This run uses the IHP SG13G2 PDK with a modified .lib file. The gates' delay, capacitance and power values were changed, so the results differ from those of the original IHP SG13G2. The other PDK files (.lef, .gds, wire RC) are unchanged.

$ cat config.mk
export PLATFORM = ihp-sg13g2
export DESIGN_NAME = modulo_counter
export DESIGN_NICKNAME = d
export VERILOG_FILES = /design/src/rtl/modulo_counter.sv
export SDC_FILE = /design/constraint.sdc
export NUM_CORES = 1
export LEC_CHECK = 0
export ABC_CLOCK_PERIOD_IN_PS = 3200
export BUFFER_PORTS_ARGS = -buffer_cell sg13g2_buf_2
export CAP_MARGIN = 25
export CORE_AREA = 25 25 88 91
export DETAILED_ROUTE_END_ITERATION = 6
export DIE_AREA = 0 0 113 116
export GPL_TIMING_DRIVEN = 0
export LIB_FILES = /design/modified/sg13g2_stdcell_typ_1p20V_25C.lib
export PLACE_DENSITY = 0.3
export SLEW_MARGIN = 30
export SYNTH_ARGS = -nofsm -noshare
export SYNTH_HDL_FRONTEND = slang
export SYNTH_SLANG_ARGS = --single-unit
$ cat constraint.sdc
create_clock -name clk -period 3.2 [get_ports clk]
set_clock_uncertainty 0.05 [all_clocks]
set_input_delay 0.32 -clock clk [delete_from_list [all_inputs] [get_ports clk]]
set_output_delay 0.32 -clock clk [all_outputs]
set_load 0.005 [all_outputs]
$ cat src/rtl/modulo_counter.sv
// Modulo-N sequencer counter with enable, clear, saturating load, terminal count and wrap pulse.
// Define PARAM_COUNTER_DOWN_EN to honour dir (up/down); otherwise the counter only counts up.
module modulo_counter #(
    parameter int UPPER_BOUND = 8,
    parameter int RESET_VALUE = 0,
    localparam int WIDTH = (UPPER_BOUND > 2) ? $clog2(UPPER_BOUND) : 1
) (
    input  logic             clk,
    input  logic             rst,
    input  logic             en,
    input  logic             clr,
    input  logic             load,
    input  logic [WIDTH-1:0] load_val,
    input  logic             dir,
    output logic [WIDTH-1:0] cnt,
    output logic             tc,
    output logic             wrap
);

    localparam logic [WIDTH-1:0] CNT_MAX = WIDTH'(UPPER_BOUND - 1);
    localparam logic [WIDTH-1:0] CNT_RST = WIDTH'(RESET_VALUE);

    logic [WIDTH-1:0] r_cnt;
    logic             r_wrap;
    logic [WIDTH-1:0] w_cnt_nxt;
    logic             w_wrap_nxt;
    logic [WIDTH-1:0] w_step_val;
    logic             w_step_wrap;
    logic             w_at_max;
    logic             w_tc_hit;

    assign w_at_max = (r_cnt == CNT_MAX);

`ifdef PARAM_COUNTER_DOWN_EN
    logic w_at_zero;
    assign w_at_zero = (r_cnt == '0);
    assign w_tc_hit  = dir ? w_at_zero : w_at_max;
`else
    logic w_unused_dir;
    assign w_unused_dir = dir;
    assign w_tc_hit     = w_at_max;
`endif

    // Single enabled step; explicit wrap keeps non-power-of-two N out of N..2^WIDTH-1.
    always_comb begin
        w_step_val  = r_cnt + WIDTH'(1);
        w_step_wrap = 1'b0;
        if (w_at_max) begin
            w_step_val  = '0;
            w_step_wrap = 1'b1;
        end
`ifdef PARAM_COUNTER_DOWN_EN
        if (dir) begin
            w_step_val  = r_cnt - WIDTH'(1);
            w_step_wrap = 1'b0;
            if (w_at_zero) begin
                w_step_val  = CNT_MAX;
                w_step_wrap = 1'b1;
            end
        end
`endif
    end

    always_comb begin
        w_cnt_nxt  = r_cnt;
        w_wrap_nxt = 1'b0;
        if (clr) begin
            w_cnt_nxt = CNT_RST;
        end else if (load) begin
            w_cnt_nxt = (load_val > CNT_MAX) ? CNT_MAX : load_val;
        end else if (en) begin
            w_cnt_nxt  = w_step_val;
            w_wrap_nxt = w_step_wrap;
        end
    end

    always_ff @(posedge clk) begin
        if (!rst) begin
            r_cnt  <= CNT_RST;
            r_wrap <= 1'b0;
        end else begin
            r_cnt  <= w_cnt_nxt;
            r_wrap <= w_wrap_nxt;
        end
    end

    assign cnt  = r_cnt;
    assign wrap = r_wrap;
    assign tc   = en & w_tc_hit;

endmodule

$ cat ihp-sg13g2_excerpts/config.mk
# From ihp-sg13g2/config.mk (excerpt)
# The design's config.mk overrides what is set with ?=.
export DONT_USE_CELLS += \
sg13g2_lgcp_1 \
sg13g2_sighold \
sg13g2_slgcp_1 \
sg13g2_dfrbp_2
export IO_PLACER_V ?= Metal2
export IO_PLACER_H ?= Metal3
export CORE_MARGIN ?= 17.5
export PLACE_DENSITY ?= 0.65
export MIN_ROUTING_LAYER    ?= Metal2
export MAX_ROUTING_LAYER    ?= Metal5
$ cat ihp-sg13g2_excerpts/tech.lef
# From ihp-sg13g2/lef/sg13g2_tech.lef (excerpt)
LAYER Metal1
  TYPE ROUTING ;
  DIRECTION HORIZONTAL ;
  PITCH 0.42 ;
  WIDTH 0.16 ;
END Metal1
LAYER Metal2
  TYPE ROUTING ;
  DIRECTION VERTICAL ;
  PITCH 0.48 ;
  WIDTH 0.20 ;
END Metal2
LAYER Metal3
  TYPE ROUTING ;
  DIRECTION HORIZONTAL ;
  PITCH 0.42 ;
  WIDTH 0.20 ;
END Metal3
LAYER Metal4
  TYPE ROUTING ;
  DIRECTION VERTICAL ;
  PITCH 0.48 ;
  WIDTH 0.20 ;
END Metal4
LAYER Metal5
  TYPE ROUTING ;
  DIRECTION HORIZONTAL ;
  PITCH 0.42 ;
  WIDTH 0.20 ;
END Metal5
# From ihp-sg13g2/lef/sg13g2_stdcell.lef (excerpt)
SITE CoreSite
  CLASS CORE ;
  SIZE 0.48 BY 3.78 ;
END CoreSite
$ cat ihp-sg13g2_excerpts/setRC.tcl
# From ihp-sg13g2/setRC.tcl (excerpt)
# Resistance in kohm and capacitance in pF, per um of wire. Final timing uses extracted values instead.
set_layer_rc -layer Metal2 -resistance 2.53519E-03 -capacitance 1.69121E-04
set_layer_rc -layer Metal3 -resistance 1.54329E-03 -capacitance 1.82832E-04
set_layer_rc -layer Metal4 -resistance 6.31424E-04 -capacitance 1.66454E-04
set_layer_rc -layer Metal5 -resistance 6.84051E-04 -capacitance 8.57431E-05
set_wire_rc -signal -resistance 2.07259E-03 -capacitance 1.73072E-04
set_wire_rc -clock -resistance 2.48603E-03 -capacitance 1.44812E-04
$ cat ihp-sg13g2_excerpts/modified/cells.lib
/* Modified .lib (not the original IHP SG13G2 values) */
/* Excerpt of the modified library that the flow read. Cells: for some kinds of gate, the type with
   the most total area after synthesis. It also covers part of the worst setup path after synthesis.
   Some of that path's arcs have their delay table, with only the index points near the path's slews
   and loads. Where several tables fit an arc's edges, the slowest sets its delay; tables that set
   no delay on this path are left out. The other tables are samples, cut to their first index
   points. Everything else is left out. */
/* /design/modified/sg13g2_stdcell_typ_1p20V_25C.lib (modified) */
library (sg13g2_stdcell_typ_1p20V_25C) {
  delay_model : table_lookup;
  capacitive_load_unit (1,pf);
  leakage_power_unit : "1pW";
  time_unit : "1ns";
  voltage_unit : "1V";
  nom_voltage : 1.2;
  power_lut_template (POWER_7x7ds1) {
    variable_1 : input_transition_time;
    variable_2 : total_output_net_capacitance;
  }
  lu_table_template (TIMING_DELAY_7x7ds1) {
    variable_1 : input_net_transition;
    variable_2 : total_output_net_capacitance;
  }
  power_lut_template (passive_POWER_7x1ds1) {
    variable_1 : input_transition_time;
  }
  cell (sg13g2_a21oi_1) {
    area : 9.072;
    cell_leakage_power : 223.23;
    pin (Y) {
      direction : "output";
      function : "!((A1*A2)+B1)";
      max_capacitance : 0.3;
    }
    pin (A1) {
      direction : "input";
      capacitance : 0.00241114;
    }
    pin (A2) {
      direction : "input";
      capacitance : 0.00243959;
    }
    pin (B1) {
      direction : "input";
      capacitance : 0.00230263;
    }
  }
  cell (sg13g2_a21oi_2) {
    area : 14.5152;
    pin (Y) {
      direction : "output";
      function : "!((A1*A2)+B1)";
      max_capacitance : 0.6;
      timing () {
        related_pin : "A2";
        timing_sense : negative_unate;
        timing_type : combinational;
        cell_rise (TIMING_DELAY_7x7ds1) {
          index_1 ("0.0186, 0.0966, 0.174");
          index_2 ("0.001, 0.0468, 0.078");
          values ( \
            "0.089242, 0.325015, 0.483093", \
            "0.13746, 0.382998, 0.541298", \
            "0.165436, 0.431709, 0.591628" \
          );
        }
      }
    }
    pin (A1) {
      direction : "input";
      capacitance : 0.00465043;
    }
    pin (A2) {
      direction : "input";
      capacitance : 0.00486422;
    }
    pin (B1) {
      direction : "input";
      capacitance : 0.00451209;
    }
  }
  cell (sg13g2_dfrbpq_1) {
    area : 48.9888;
    cell_leakage_power : 1082.29;
    pin (Q) {
      direction : "output";
      function : "IQ";
      max_capacitance : 0.3;
      timing () {
        related_pin : "CLK";
        timing_sense : non_unate;
        timing_type : rising_edge;
        cell_rise (TIMING_DELAY_7x7ds1) {
          index_1 ("0.0186, 0.0966");
          index_2 ("0.001, 0.0234");
          values ( \
            "0.250099, 0.35449", \
            "0.310213, 0.415523" \
          );
        }
      }
    }
    pin (CLK) {
      direction : "input";
      capacitance : 0.00232653;
      internal_power () {
        rise_power (passive_POWER_7x1ds1) {
          index_1 ("0.0186, 0.0966, 0.174");
          values ( \
            "0.00640714, 0.00618309, 0.0061984" \
          );
        }
      }
    }
    pin (D) {
      direction : "input";
      capacitance : 0.00119248;
    }
    pin (RESET_B) {
      direction : "input";
      capacitance : 0.00427279;
    }
    ff (IQ,IQN) {
      clear : "RESET_B'";
      clocked_on : "CLK";
      next_state : "D";
    }
  }
  cell (sg13g2_inv_1) {
    area : 5.4432;
    cell_leakage_power : 177.039;
    pin (Y) {
      direction : "output";
      function : "!(A)";
      max_capacitance : 0.3;
      timing () {
        related_pin : "A";
        timing_sense : negative_unate;
        timing_type : combinational;
        cell_rise (TIMING_DELAY_7x7ds1) {
          index_1 ("0.0186, 0.0966");
          index_2 ("0.001, 0.0234");
          values ( \
            "0.0220042, 0.0908397", \
            "0.0426217, 0.136296" \
          );
        }
      }
    }
    pin (A) {
      direction : "input";
      capacitance : 0.00341227;
    }
  }
  cell (sg13g2_nand2b_1) {
    area : 9.072;
    cell_leakage_power : 216.078;
    pin (Y) {
      direction : "output";
      function : "!(!A_N*B)";
      max_capacitance : 0.3;
      internal_power () {
        related_pin : "B";
        rise_power (POWER_7x7ds1) {
          index_1 ("0.0186, 0.0966, 0.174");
          index_2 ("0.001, 0.0234, 0.039");
          values ( \
            "0.00171115, 0.00183939, 0.00181745", \
            "0.00158998, 0.00172891, 0.00174915", \
            "0.00169919, 0.00167838, 0.00170903" \
          );
        }
      }
    }
    pin (A_N) {
      direction : "input";
      capacitance : 0.00221976;
    }
    pin (B) {
      direction : "input";
      capacitance : 0.00299512;
    }
  }
  cell (sg13g2_nand3_1) {
    area : 9.072;
    pin (Y) {
      direction : "output";
      function : "!(A*B*C)";
      max_capacitance : 0.3;
      timing () {
        related_pin : "A";
        timing_sense : negative_unate;
        timing_type : combinational;
        cell_fall (TIMING_DELAY_7x7ds1) {
          index_1 ("0.0966, 0.174, 0.3294");
          index_2 ("0.001, 0.0234, 0.039");
          values ( \
            "0.094412, 0.29523, 0.422517", \
            "0.116461, 0.343167, 0.472973", \
            "0.147079, 0.423242, 0.565929" \
          );
        }
      }
    }
    pin (A) {
      direction : "input";
      capacitance : 0.00285097;
    }
    pin (B) {
      direction : "input";
      capacitance : 0.0029794;
    }
    pin (C) {
      direction : "input";
      capacitance : 0.00294938;
    }
  }
  cell (sg13g2_nor4_1) {
    area : 10.8864;
    cell_leakage_power : 181.566;
    pin (Y) {
      direction : "output";
      function : "!(A+B+C+D)";
      max_capacitance : 0.3;
      timing () {
        related_pin : "A";
        timing_sense : negative_unate;
        timing_type : combinational;
        cell_rise (TIMING_DELAY_7x7ds1) {
          index_1 ("0.0186, 0.0966");
          index_2 ("0.001, 0.0234");
          values ( \
            "0.119346, 0.39408", \
            "0.145396, 0.420933" \
          );
        }
      }
    }
    pin (A) {
      direction : "input";
      capacitance : 0.00346463;
    }
    pin (B) {
      direction : "input";
      capacitance : 0.00348348;
    }
    pin (C) {
      direction : "input";
      capacitance : 0.0034479;
    }
    pin (D) {
      direction : "input";
      capacitance : 0.0032858;
    }
  }
  cell (sg13g2_tiehi) {
    area : 7.2576;
    cell_leakage_power : 132.391;
    pin (L_HI) {
      direction : "output";
      function : "1";
    }
  }
  cell (sg13g2_xnor2_1) {
    area : 14.5152;
    pin (Y) {
      direction : "output";
      function : "!(A^B)";
      max_capacitance : 0.3;
      timing () {
        related_pin : "B";
        timing_sense : positive_unate;
        timing_type : combinational;
        when : "A";
        cell_fall (TIMING_DELAY_7x7ds1) {
          index_1 ("0.174, 0.3294");
          index_2 ("0.001, 0.0234, 0.039");
          values ( \
            "0.219556, 0.38644, 0.498763", \
            "0.272017, 0.443545, 0.555581" \
          );
        }
      }
    }
    pin (A) {
      direction : "input";
      capacitance : 0.00663371;
    }
    pin (B) {
      direction : "input";
      capacitance : 0.00600421;
    }
  }
  cell (sg13g2_xor2_1) {
    area : 14.5152;
    cell_leakage_power : 426.927;
    pin (X) {
      direction : "output";
      function : "(A^B)";
      max_capacitance : 0.3;
      internal_power () {
        related_pin : "B";
        rise_power (POWER_7x7ds1) {
          index_1 ("0.0186, 0.0966, 0.174");
          index_2 ("0.001, 0.0234, 0.039");
          values ( \
            "0.00682783, 0.00642551, 0.00621752", \
            "0.00615823, 0.00610489, 0.00597051", \
            "0.00600868, 0.00602903, 0.0059304" \
          );
        }
      }
    }
    pin (A) {
      direction : "input";
      capacitance : 0.00677942;
    }
    pin (B) {
      direction : "input";
      capacitance : 0.00606002;
    }
  }
}
# results with the modified .lib
; ---- Yosys cells after proc, flatten, opt, wreduce, memory -nomap -nowiden
; Index checks and enable logic that the tools add are counted.
; Widths: inputs -> output; s select.
[word_totals]
out_inout_bits = 5
wordCells = 14
reg_bits = 4
[op_classes]
reduce_logical = 3
eq_ne = 1
bitwise_logic = 3
muxes = 4
n_addsub = 1
[ops]
columns = cell, count
row1 = $mux 3, 3
row2 = $reduce_or 4->1, 1
row3 = $add 3x1->3 const B, 1
row4 = $eq 3x3->1 const B, 1
row5 = $not 1->1, 2
row6 = $reduce_bool 2->1, 1
row7 = $reduce_or 2->1, 1
row8 = $and 1x1->1, 1
row9 = $mux 1, 1

; ---- Longest topological paths before layout
[depth]
word_depth = 4
mapped_depth = 3

; ---- Least setup slack after synthesis
; Ideal clock, no wire load.
[synth_timing]
kind = reg-to-reg
start = reg r_cnt[0] (netlist: cnt[0])
end = reg r_cnt[2] (netlist: cnt[2])
n_path_buf = 0
arrival_time_ns = 0.922
period_less_slack_ns = 1.182
path_stages_with_launch = 4
path_slack_ns = 2.018
path_cell_list = dfrbpq_1 > nand3_1 > xnor2_1 > a21oi_2
[synth_via]
elab_chain_cells = 4
elab_cells_between_ends = 5
[synth_rtl]
columns = item, line
row1 = start: declaration, 23  ; logic [WIDTH-1:0] r_cnt;
row2 = start signal: assignment, 82  ; r_cnt <= w_cnt_nxt;
row3 = $add 3x1->3 / $eq 3x3->1 (equally long branches), "46, 32"
row4 = $mux 3 *, 48  ; if (w_at_max) begin
row5 = $mux 3 *, 71  ; end else if (en) begin
row6 = $mux 3 *, 69  ; end else if (load) begin
; Every way passes the cells marked *; elsewhere a longest branch is shown, timed or not. The select of a mux whose other input is x is not followed.
; A chain may end at the register's enable or synchronous reset.

; ---- Worst setup path after layout
[layout_timing]
start = reg r_cnt[0] (netlist: cnt[0])
end = out tc
[layout_via]
elab_chain_cells = 2
[layout_rtl]
columns = item, line
row1 = $eq 3x3->1, 32  ; assign w_at_max = (r_cnt == CNT_MAX);
row2 = $and 1x1->1, 89  ; assign tc = en & w_tc_hit;
row3 = end: declaration, 16  ; output logic tc,
; Every way passes these cells.

; ---- The excerpt's cells in the synthesized netlist
[synth_cell_usage]
columns = lib_cell, count, area_um2
row1 = dfrbpq_1, 4, 196.0
row2 = nand2b_1, 5, 45.4
row3 = xor2_1, 2, 29.0
row4 = a21oi_1, 2, 18.1
row5 = a21oi_2, 1, 14.5
row6 = xnor2_1, 1, 14.5
row7 = inv_1, 2, 10.9
row8 = nor4_1, 1, 10.9
row9 = nand3_1, 1, 9.1
row10 = tiehi, 1, 7.3
row11 = types not in the excerpt (2), 4, 29.0
row12 = all cells, 24, 384.7

; ---- Worst setup path after synthesis, arc by arc
; Ideal clock, no wire load.
[synth_launch]
kind = reg-to-reg
launch_clk_at_ns = 0.0000
[synth_arcs]
columns = lib_cell, arc, edges, in_slew_ns, fanout, load_pF, cell_delay_ns
row1 = dfrbpq_1, CLK -> Q, rise -> rise, 0.0000, 4, 0.0176, 0.3132
row2 = nand3_1, A -> Y, rise -> fall, 0.1297, 3, 0.0127, 0.2146
row3 = xnor2_1, B -> Y, fall -> fall, 0.1906, 1, 0.0048, 0.2535
row4 = a21oi_2, A2 -> Y, fall -> rise, 0.1027, 1, 0.0012, 0.1407
[synth_path_end]
arrival_time_ns = 0.9219
required_time_ns = 2.9399
path_slack_ns = 2.0180

# results with the modified .lib
==> flow_metrics.tcl <==
set metrics [dict create \
    outcome "finished, final reports clean" \
    dieWidth_um 113 \
    cts_buffers 3 \
    synth_common_cells "5 x nand2b_1, 4 x dfrbpq_1, 3 x nand2_1" \
    drive_gt1_share_pct 38.1 \
    crit_fanout 4 \
    netlist_area_um2 385 \
    worstSetupEndpoint "tc" \
    synth_flop_cell "dfrbpq_1" \
    grt_pass1_vias 219 \
    finalMaxSlewViolations 0 \
    fin_cells 42 \
    power.leakage_nw 492 \
    ir_drop_uv 400 \
    wl_metal3_um 552 \
    pre_cts_ws_ns 1.84 \
    dp.cells 39 \
    crit_buf_inv 1 \
    num-nets-final 53 \
    final_area_um2 543 \
    startpoint_type "flop" \
    hold_class "primary input to flop" \
    ys_top_cells_by_area "dfrbpq_1 51%, nand2b_1 12%, xor2_1 7.5%" \
    endpoint_kind "primary output" \
    slew_headroom_pct 91.0 \
    clockBufferDepth 2 \
    vias_per_cell 4.57 \
    wl_per_cell_um 23.7 \
    crit_start "cnt[0]" \
    crit_chain "nand3_1, nor2_1, buf_2" \
    vias 192 \
    fmax_mhz 678 \
    reg2reg_slack_ns 1.91 \
    fin_ws_ns 1.72 \
    tapCellCount 0 \
    dp_hpwl_um 828 \
    setup_viol 0 \
    synth.distinct_cells 12 \
    die-area_mm2 0.0131 \
    reg2reg_from "cnt[0]" \
    layout_min_cycle_time_ns 1.48 \
    path_class "flop to primary output" \
    boundaryPins 14 \
    syn_avg_cell_area_um2 16.0 \
    yosysSeqAreaShare_pct 50.9 \
    postSynthCellCount 24 \
    area_growth_pct 41.0 \
    gp_congestion 0.477 \
    worstPathArrival_ns 1.11 \
    r2r_cells 3 \
    start_util_pct 9.59 \
    overflow 0 \
    critPathSlowestCell "dfrbpq_1" \
    placed_cell_area_um2 515 \
    core.rowCount 17 \
    drt-metal2-wl_um 444 \
    postCtsSetupBuffers 0 \
    cts_tree "built" \
    grt_use_total_pct 1.21 \
    grt_pass1_wl_mm 1.40 \
    htreeDepth 1 \
    antenna_found_initial 0 \
    ys_ff_latch 4 \
    synth_top_area_cell "dfrbpq_1" \
    synth_top_area_share_pct 50.9 \
    power_density_mw_per_mm2 136 \
    maxCapViolations 0 \
    tightest_slew_ns 0.227 \
    timing.rr.end "cnt[2]" \
    antenna_cells 0 \
    cts_num_sinks 4 \
    rsz0062_at_grt "false" \
    clock_latency_ns 0.23 \
    synth_most_common_cell "nand2b_1" \
    routed_wl_um 996 \
    cpPeakStageDelay_ns 0.36 \
    drv_fanout 0 \
    numPortBuffers 12 \
    critPathRequiredTime_ns 2.83 \
    setup_tns_ns 0 \
    wl_metal4_um 0 \
    post_cts_resized 0 \
    holdBufCountCts 0 \
    core_mm2 0.00401 \
    crit_family "flip-flops" \
    post-route-period-util_pct 46.1 \
    clkTransAtPathRegs_ns 0.05 \
    yosys_warnings 1 \
    drtAntennaViolNets 0 \
    hold_viol_final 0 \
    grt_max_degree 6 \
    die_y_um 116 \
    clock-root-buffer "buf_2" \
    drt_pass1_iterations 2 \
    dr.first_iter.drc_count 8 \
    crit_cells 3 \
    drcViolationCount 0 \
]
worst register-to-register path: cells and delay by family (launching register included):
family,cells,stage delay [ns]
xor gates and xnor gates,1,0.28
and+or+nand+nor,1,0.25
AOI/OAI and AO/OA,1,0.15
DFF,1,0.36
worst min-delay path by stage:
stage / start / endpoint / slack [ns] / cells after the start
final: load / wrap / 0.29 / 2
after floorplan: load / wrap / 0.35 / 1
after global placement: cnt[2] / wrap / 0.43 / 2
after CTS: load / wrap / 0.29 / 2
after global routing: load / wrap / 0.28 / 2
after detailed placement: cnt[2] / wrap / 0.43 / 2
cell usage in the layout, fill, tap and decap left out:
master / n
nand3_1: 1
a21oi_2: 1
xor2_1: 2
nand2b_1: 5
xnor2_1: 1
nor4_1: 1
nor2_1: 1
nand2_1: 3
a21oi_1: 2
inv_1: 2
dfrbpq_1: 4
buf_2: 15
tiehi: 4
stage by stage:
step                power [mW]  hold WS, ns  util (%)
global placement        0.0504        0.425      12.9
global route            0.0799        0.285      13.5
detailed placement      0.0503        0.432      12.9
floorplan               0.0458        0.354         -
finish                  0.0737        0.290      13.5
CTS                     0.0751        0.286      13.5
per-layer routing:
metal   track usage, %  part of all wire [%]  up-vias
Metal1               -                     -      112
Metal2            2.14                    45       80
Metal3            2.60                    55        0
Metal4               0                     0        0
Metal5               0                     0        -
flip-flops by register name, summed over array words and instances (netlist names):
name  cells
cnt       3
wrap      1
cell families (layout without fill, tap and decap cells):
kind of cell              Yosys count  count (layout)  share of synthesized area [%]
and+or+nand+nor                    11              11                           24.5
DFF                                 4               4                           50.9
AOI/OAI and AO/OA                   3               3                           8.49
xor gates and xnor gates            3               3                           11.3
buffers and inverters               2              17                           2.83
other                               1               4                           1.89
final cells by class:
class / count / area (µm²)
flip-flops and latches: 4 / 196
multi-input cells: 17 / 171
inverters: 2 / 10.9
clock buffers: 3 / 27.2
tie cells: 4 / 29.0
fillers: 312 / 3470
repair buffers: 12 / 109
power by group:
group / internal (mW) / switching [mW] / total (mW)
logic: 0.00406 / 0.00447 / 0.00855
registers: 0.0402 / 0.000855 / 0.0410
clock network: 0.0116 / 0.0120 / 0.0241
total: 0.0559 / 0.0173 / 0.0737
No activity file was read; power rests on OpenSTA's default activity.
